$ cat src/rtl/counter_wrap.sv
// Modulo up/down counter with wrap or saturate behaviour, a one-cycle wrap
// pulse and a saturating count of wrap events since reset.
module counter_wrap #(
  parameter int WIDTH  = 8,
  parameter int MODULO = 256,
  parameter int LOOP_W = 8
) (
  input  logic              clk,
  input  logic              rst,
  input  logic              en,
  input  logic              dir,
  input  logic              sat,
  input  logic              load,
  input  logic [WIDTH-1:0]  load_val,
  output logic [WIDTH-1:0]  count,
  output logic              loop,
  output logic              at_end,
  output logic [LOOP_W-1:0] loop_cnt
);

  generate
    if (WIDTH < 1 || LOOP_W < 1) begin : g_bad_width
      $error("counter_wrap: WIDTH and LOOP_W must be at least 1");
    end
    if (MODULO < 2 || longint'(MODULO) > (longint'(1) << WIDTH)) begin : g_bad_modulo
      $error("counter_wrap: MODULO must satisfy 2 <= MODULO <= 2**WIDTH");
    end
  endgenerate

  localparam logic [WIDTH-1:0]  MAX      = WIDTH'(MODULO - 1);
  localparam logic [WIDTH-1:0]  ONE      = WIDTH'(1);
  localparam logic [LOOP_W-1:0] LOOP_ONE = LOOP_W'(1);
  localparam logic [LOOP_W-1:0] LOOP_TOP = '1;

  logic [WIDTH-1:0] count_nxt;
  logic             wrap;

  assign at_end = dir ? (count == MAX) : (count == '0);

  // Terminal values are compared explicitly so count never leaves 0..MAX,
  // even when MODULO is not a power of two.
  always_comb begin
    count_nxt = count;
    wrap      = 1'b0;
    if (load) begin
      count_nxt = (load_val > MAX) ? MAX : load_val;
    end else if (en) begin
      if (dir) begin
        if (count != MAX) begin
          count_nxt = count + ONE;
        end else if (!sat) begin
          count_nxt = '0;
          wrap      = 1'b1;
        end
      end else begin
        if (count != '0) begin
          count_nxt = count - ONE;
        end else if (!sat) begin
          count_nxt = MAX;
          wrap      = 1'b1;
        end
      end
    end
  end

  always_ff @(posedge clk) begin
    if (rst) begin
      count    <= '0;
      loop     <= 1'b0;
      loop_cnt <= '0;
    end else begin
      count <= count_nxt;
      loop  <= wrap;
      if (wrap && loop_cnt != LOOP_TOP) begin
        loop_cnt <= loop_cnt + LOOP_ONE;
      end
    end
  end

endmodule
$ cat config.mk
export PLATFORM = ihp-sg13g2
export DESIGN_NAME = counter_wrap
export DESIGN_NICKNAME = d
export VERILOG_FILES = /design/src/rtl/counter_wrap.sv
export SDC_FILE = /design/constraint.sdc
export NUM_CORES = 1
export LEC_CHECK = 0
export BUFFER_PORTS_ARGS = -buffer_cell sg13g2_buf_4
export CAP_MARGIN = 20
export CORE_MARGIN = 25
export CORE_UTILIZATION = 30
export DETAILED_ROUTE_END_ITERATION = 10
export SYNTH_ARGS = -nofsm -noshare
export SYNTH_HDL_FRONTEND = slang
export SYNTH_SLANG_ARGS = --single-unit
$ cat constraint.sdc
create_clock -name clk -period 3.5 [get_ports clk]
set_input_delay 0.525 -clock clk [delete_from_list [all_inputs] [get_ports clk]]
set_output_delay 0.525 -clock clk [all_outputs]
set_load 0.02 [all_outputs]
==> results.toml, run 1 <==
[power]
vdd_ir_drop_max_v = 0.001846
p_per_area_nw_per_um2 = 167.0
p_leak_uw = 0.2496

[cells_and_area]
final_common_cell = "buf_4"
finish.utilization = 0.4101
multi_input_area_um2 = 1083
finalInstanceArea_um2 = 2656
final-seq-area_um2 = 832.8
diodes = 0
syn2layout_area_growth_pct = 31.18
drive_gt1_frac = 0.2312
layout_common_cells = "36 x buf_4, 17 x dfrbpq_1, 17 x tiehi"
nets = 199
nFillCells = 428

[synthesis]
ys_ff_latch = 17
synth_top_area_frac = 0.4113
yosysWarnings = 1
syn_inst = 130
syn_area_per_cell_um2 = 15.58
synthTopCellsByArea = "dfrbpq_1 41%, o21ai_1 6.7%, nor2_1 5.4%"
synth-seq-area-share = 0.4113
netlist_area_um2 = 2025
synth_cell_type_count = 29
synth_top_cell_by_area = "dfrbpq_1"

[floorplanning]
dieArea_um2 = 17460
start_util = 0.3126
ios = 32
tap_cells = 0
fp.dieW_um = 132.2
coreArea_um2 = 6477
rows = 21
die_h_um = 132.2

[routing]
drt-total-wl_um = 4142
wl_per_cell_um = 22.27
drc_errors = 0
num_vias = 1012
dr.pass1.iters = 4
viasPerCell = 5.441
final_antenna_net_count = 0
drt_iter0_markers = 29

[timing]
finalSetupTns_ns = 0
skew_ns = 0.006252
fin_crit_ns = 1.819
worst_slew_pin_slew_ns = 0.2887
fmax_ghz = 0.5498
finalHoldViolations = 0
rsz0062_at_grt = "false"
slew_violations = 0
drv_fanout = 0
relSlewSlack = 0.8848
min_period_over_period = 0.5197
finalSetupViolCount = 0

[cts]
clock_latency_ns = 0.19
cts_sinks = 17
post-cts-setup-buffer-count = 0
post_cts_resized = 0
cts_made_buffers = 5
ctsHoldBuffers = 0
clkTransAtPathRegs_ns = 0.04
cts_tree = "built"
root_buffer = "buf_4"
htreeDepth = 2
clockBufferDepth = 2

[worst_setup_path]
path_class = "in2out"
arrival_ns = 1.29
cpPeakStageDelay_ns = 0.20
critPathBufInv = 3
ff2ff_path_depth = 5
cp_top_family = "buffers and inverters"
crit_chain = "buf_4 > buf_1 > and4_1 > a22oi_1 > nor2_1 > buf_4"
end_kind = "output pin"
cp.required_ns = 2.97
critPathSlowestCell = "and4_1"
cp_max_fo = 7
crit_path_frequent_cell = "buf_4"
path_depth = 6
cp-start-kind = "primary input"

[run]
drv_cap = 0

[global_routing]
grt_pass1_vias = 1034
gr-total-overflow = 0
grt_max_degree = 9
grt_pass1_wl_um = 6609
antenna_found_initial = 0
grt_usage = 0.03363

[min_path]
hold_path_depth = 2
min_path_type = "reg2reg"

[place]
port_buffers = 31
dp_hpwl_um = 3391
place_congestion = 0.4928
place_area_um2 = 2567

[run_status]
run_status = "finished, final reports clean"
==> registers in the layout, indices dropped and copies added (netlist names) <==
name and flops:
loop_cnt 8, count 8, loop 1
==> per-stage QoR <==
step	worst slack (ns)	total power, uW	std cells	hold slack (ns)
final	1.681	443.6	186	0.3266
after global routing	1.636	464.4	186	0.3588
after CTS	1.685	448.7	186	0.3317
after detailed placement	1.666	341.9	178	0.3200
after global placement	1.681	341.3	178	0.3176
after floorplan	1.966	317.1	146	0.3509
==> cells by family after synthesis <==
logic type,synth area share
AOI/OAI and AO/OA,0.1407
xor gates and xnor gates,0.07169
buffers and inverters,0.05018
DFF,0.4113
muxes,0.05376
other,0.003584
and+or+nand+nor,0.2688
==> final cells by class <==
type                       instances  share of cell area
clock buffer                       5             0.02732
clock inverter                     3            0.006148
inverter                           6             0.01298
multi-input combinational        101              0.4078
sequential                        17              0.3135
tie                               17             0.04645
timing repair buffer              37              0.1858
==> Yosys cell counts, drive strengths merged <==
cell,instances
nor2,15
nand4,4
nor3,4
tiehi,1
a21oi,12
a22oi,1
inv,6
o21ai,15
nand2b,1
xnor2,3
nor2b,6
xor2,7
or4,1
and2,1
or3,1
mux2,6
nand3,6
a221oi,2
nor4,4
buf,5
and4,3
dfrbpq,17
nand2,7
nand3b,2
==> final timing paths <==
kind / start / endpoint / slack, ns
max reg2reg: count[5]$_SDFFE_PP0P_ / loop_cnt[3]$_SDFFE_PP0P_ / 2.10
max: dir / at_end / 1.68
min: loop_cnt[7]$_SDFFE_PP0P_ / loop_cnt[7]$_SDFFE_PP0P_ / 0.33
min reg2reg: loop_cnt[7]$_SDFFE_PP0P_ / loop_cnt[7]$_SDFFE_PP0P_ / 0.33
==> layer usage <==
layer,track usage,routed length [um],vias to the layer above
Metal5,0,0,-
Metal4,0,52,0
Metal3,0.04910,1664,8
Metal2,0.09022,2426,432
Metal1,-,-,572
==> tightest hold or removal path, stage by stage (launching register included) <==
cell and delay [ns]:
dfrbpq_1 0.19, inv_1 0.05, a21oi_1 0.05
==> power breakdown <==
group,switching (uW),internal (uW)
sequential,8.42,271
combinational,30.7,28.7
clock,49.7,55.1
(Power assumes the default switching activity.)
==> inputs of run 2 (changes only) <==
Clock period 3.5 ns to 1.5 ns, I/O delays scaled along.
==> run 2 against run 1 <==
Against the previous run: final cell count increased by 2.7%; total power grew 130%; critical endpoint unchanged; largest power group unchanged; hold slack got worse by 0.095 ns.
==> results.toml, run 2 (same netlist as run 1, synthesis figures left out) <==
[run_status]
run_status = "finished, final reports clean"

[cells_and_area]
drive_gt1_frac = 0.2251
final_common_cell = "buf_4"
top_regs = "count (8), loop_cnt (8), loop (1)"
syn2layout_area_growth_pct = 32.97
diodes = 0
nets = 204
finalInstanceArea_um2 = 2693
layout_common_cells = "36 x buf_4, 17 x dfrbpq_1, 17 x tiehi"
nFillCells = 436
stdcell_count = 191

[global_routing]
grt_max_degree = 9
grt_usage = 0.03432
gr-total-overflow = 0
antenna_found_initial = 0
grt_pass1_vias = 1079
grt_pass1_wl_um = 6588

[cts]
post-cts-setup-buffer-count = 0
cts_tree = "built"
clock_latency_ns = 0.18
cts_made_buffers = 5
cts_sinks = 17
clockBufferDepth = 2
clkTransAtPathRegs_ns = 0.04
post_cts_resized = 0
root_buffer = "buf_4"
htreeDepth = 2
ctsHoldBuffers = 0

[floorplanning]
die_h_um = 132.2
ios = 32
coreArea_um2 = 6477
start_util = 0.3126
dieArea_um2 = 17460
fp.dieW_um = 132.2
rows = 21
tap_cells = 0

[worst_setup_path]
cp-start-kind = "register"
path_class = "reg2out"
arrival_ns = 1.18
cp.required_ns = 1.27
end_kind = "output pin"
cp_max_fo = 8

[timing]
drv_fanout = 0
rsz0062_at_grt = "false"
fmax_ghz = 0.7126
finalSetupViolCount = 0
slew_violations = 0
worst_slew_pin_slew_ns = 0.3020
min_period_over_period = 0.9356
finalSetupTns_ns = 0
relSlewSlack = 0.8796
fin_crit_ns = 1.403
finalHoldViolations = 0
skew_ns = 0.005355

[routing]
final_antenna_net_count = 0
viasPerCell = 5.241
wl_metal3_um = 1723
wl_metal4_um = 62
drc_errors = 0
num_vias = 1001
drt_iter0_markers = 42
dr.pass1.iters = 4
wl_metal2_um = 2379
wl_per_cell_um = 21.80
drt-total-wl_um = 4164

[run]
drv_cap = 0

[power]
vdd_ir_drop_max_v = 0.001847
p_leak_uw = 0.2438
p_per_area_nw_per_um2 = 382.3
finalPower_uw = 1029

[place]
port_buffers = 31
dp.cells = 183
dp_hpwl_um = 3441
place_area_um2 = 2604
place_congestion = 0.4946

[min_path]
min_path_type = "in2reg"
[run 2: changes by cell type in the layout (fill, tap and decap cells not counted)]
| cell | before | now |
|---|---|---|
| buf_1 | 6 | 11 |
[run 2: per-stage QoR]
step | utilization | worst slack, ns | hold slack, ns
finish | 0.4157 | 0.09659 | 0.2321
global route | 0.4157 | 0.01034 | 0.2411
CTS | 0.4157 | 0.08664 | 0.2262
detailed placement | 0.4020 | 0.1499 | 0.3259
global placement | 0.4020 | 0.1591 | 0.3186
floorplan | - | 0.1519 | 0.3509
[run 2: final timing paths]
| kind | slack [ns] | cells after the start | startpoint | to |
|---|---|---|---|---|
| worst max-delay path | 0.1 | 5 | count[1]$_SDFFE_PP0P_ | at_end |
| worst min-delay path | 0.23 | 3 | load_val[1] | count[1]$_SDFFE_PP0P_ |
| worst max register to register | 0.15 | 6 | count[5]$_SDFFE_PP0P_ | loop_cnt[2]$_SDFFE_PP0P_ |
| worst min register to register | 0.33 | 2 | loop_cnt[7]$_SDFFE_PP0P_ | loop_cnt[7]$_SDFFE_PP0P_ |
[run 2: worst max-delay path, stage by stage (launching register included)]
cell and delay (ns):
dfrbpq_1 0.27, and4_1 0.19, a22oi_1 0.11, buf_1 0.17, nor2_1 0.12, buf_4 0.13
[run 2: power by group]
group	total, uW	internal [uW]	switching (uW)
Sequential	646	632	13.9
Combinational	146	69.1	76.8
Clock	237	128	109
Total	1030	830	200
[run 2: final cells by class]
type                            instances  area, um2  share of cell area
Timing Repair Buffer                   42      529.8              0.1968
Sequential cell                        17      832.8              0.3093
Clock buffer                            5      72.58             0.02695
Clock inverter                          3      16.33            0.006065
Tie cell                               17      123.4             0.04582
Multi-Input combinational cell        101       1083              0.4023
Inverter                                6      34.47             0.01280
[run 2: metal layers]
| metal | vias to the layer above | share of wire | track usage |
|---|---|---|---|
| Metal5 | - | 0 | 0 |
| Metal4 | 0 | 0.015 | 0 |
| Metal3 | 8 | 0.41 | 0.05072 |
| Metal2 | 415 | 0.57 | 0.09127 |
| Metal1 | 578 | - | - |
==> inputs of run 3 (changes only) <==
Settings changed: CTS_BUF_LIST set to sg13g2_buf_16, CTS_CLUSTER_SIZE set to 5.
==> run 3 against run 2 <==
Against the previous run: highest routed layer unchanged; worst setup slack gained 0.055 ns; count of clock-buffer cells in the layout is the same; total power grew 41%; largest power group is now clock; core utilization grew 2.4 points; hold slack gained 0.057 ns; sequential power is essentially flat; clock skew shrank 0.0041 ns; design area grew 5.7%; via count grew 0.40%; first-iteration DRC count shrank 7.1%.
==> results.toml, run 3 (same netlist as run 1, synthesis figures left out) <==
[cells_and_area]
layout_common_cells = "31 x buf_4, 17 x dfrbpq_1, 17 x tiehi"
syn2layout_area_growth_pct = 40.59
nets = 204
final-seq-area_um2 = 832.8
top_regs = "count (8), loop_cnt (8), loop (1)"
final_common_cell = "buf_4"
nFillCells = 423
multi_input_area_um2 = 1083
diodes = 0
drive_gt1_frac = 0.2251

[floorplanning]
ios = 32
start_util = 0.3126
coreArea_um2 = 6477
fp.dieW_um = 132.2
dieArea_um2 = 17460
rows = 21
die_h_um = 132.2
tap_cells = 0

[global_routing]
antenna_found_initial = 0
grt_max_degree = 9
grt_pass1_vias = 1078
grt_usage = 0.03455
grt_pass1_wl_um = 6681
gr-total-overflow = 0

[worst_setup_path]
cp_max_fo = 8
cp.required_ns = 1.51
r2r_slack_ns = 0.15
r2r_start = "count[5]$_SDFFE_PP0P_"
cp-start-kind = "register"
ff2ff_path_depth = 6
arrival_ns = 1.36
path_class = "reg2reg"
end_kind = "register"
timing.rr.end = "loop_cnt[2]$_SDFFE_PP0P_"

[routing]
dr.pass1.iters = 4
final_antenna_net_count = 0
wl_per_cell_um = 22.04
drt_iter0_markers = 39
num_vias = 1005
viasPerCell = 5.262
drt-total-wl_um = 4209
drc_errors = 0

[cts]
cts_sinks = 17
ctsHoldBuffers = 0
cts_made_buffers = 5
clockBufferDepth = 2
htreeDepth = 2
clock_latency_ns = 0.13
post_cts_resized = 0
post-cts-setup-buffer-count = 0
cts_tree = "built"
clkTransAtPathRegs_ns = 0.02
root_buffer = "buf_16"

[timing]
skew_ns = 0.001232
finalHoldViolations = 0
slew_violations = 0
whs_ns = 0.2891
fmax_ghz = 0.7416
fin_crit_ns = 1.348
relSlewSlack = 0.8795
min_period_over_period = 0.8990
worst_slew_pin_slew_ns = 0.3021
finalSetupViolCount = 0
drv_fanout = 0
rsz0062_at_grt = "false"
finalSetupTns_ns = 0

[power]
p_leak_uw = 0.2400
vdd_ir_drop_max_v = 0.002682
p_per_area_nw_per_um2 = 508.3

[min_path]
min_path_type = "in2reg"
min_to = "count[1]$_SDFFE_PP0P_"
hold_path_depth = 3
holdCritStartpoint = "load_val[1]"

[place]
dp_hpwl_um = 3441
place_congestion = 0.4946
port_buffers = 31

[run]
drv_cap = 0

[run_status]
run_status = "finished, final reports clean"
## run 3: changes by cell type in the layout (fill, tap and decap cells not counted)
cell | previous run | this run
buf_16 | 0 | 5
buf_4 | 36 | 31
## run 3: worst max-delay path, stage by stage (launching register included)
cell and delay, ns:
dfrbpq_1 0.27, and4_2 0.24, o21ai_1 0.12, nor4_2 0.21
buf_1 0.14, nand3_1 0.10, mux2_1 0.15
## run 3: power by group
group | total (uW) | internal, uW | switching, uW
registers | 649 | 635 | 14.1
logic | 146 | 69.1 | 76.9
clock network | 652 | 490 | 161
## run 3: cell type report
cell class | instances | share of cell area
clock buffer | 5 | 0.07967
clock inverter | 3 | 0.005736
inverter | 6 | 0.01211
multi-input combinational | 101 | 0.3805
sequential | 17 | 0.2925
tie | 17 | 0.04334
timing repair buffer | 42 | 0.1861
## run 3: layer usage
layer | track usage | routed length [um]
Metal5 | 0 | 0
Metal4 | 0 | 51
Metal3 | 0.05072 | 1725
Metal2 | 0.09232 | 2432
## run 3: worst max path at each step
| stage | startpoint | end | slack, ns | depth (start not counted) |
|---|---|---|---|---|
| finish | count[5]$_SDFFE_PP0P_ | loop_cnt[2]$_SDFFE_PP0P_ | 0.15 | 6 |
| global route | count[5]$_SDFFE_PP0P_ | loop_cnt[2]$_SDFFE_PP0P_ | 0.02 | 6 |
| CTS | count[1]$_SDFFE_PP0P_ | at_end | 0.15 | 5 |
| detailed placement | dir | loop_cnt[2]$_SDFFE_PP0P_ | 0.15 | 7 |
| global placement | dir | loop_cnt[2]$_SDFFE_PP0P_ | 0.16 | 7 |
| floorplan | count[0]$_SDFFE_PP0P_ | loop_cnt[3]$_SDFFE_PP0P_ | 0.15 | 7 |
## run 3: per-stage QoR
step | power [uW] | instance area [um2] | setup WS [ns] | utilization | instances
finish | 1447 | 2847 | 0.1516 | 0.4395 | 191
detailed placement | 799.2 | 2604 | 0.1499 | 0.4020 | 183
floorplan | 740.0 | 2141 | 0.1519 | - | 146
CTS | 1461 | 2847 | 0.1521 | 0.4395 | 191
global placement | 800.1 | 2604 | 0.1591 | 0.4020 | 183
global route | 1501 | 2847 | 0.02078 | 0.4395 | 191
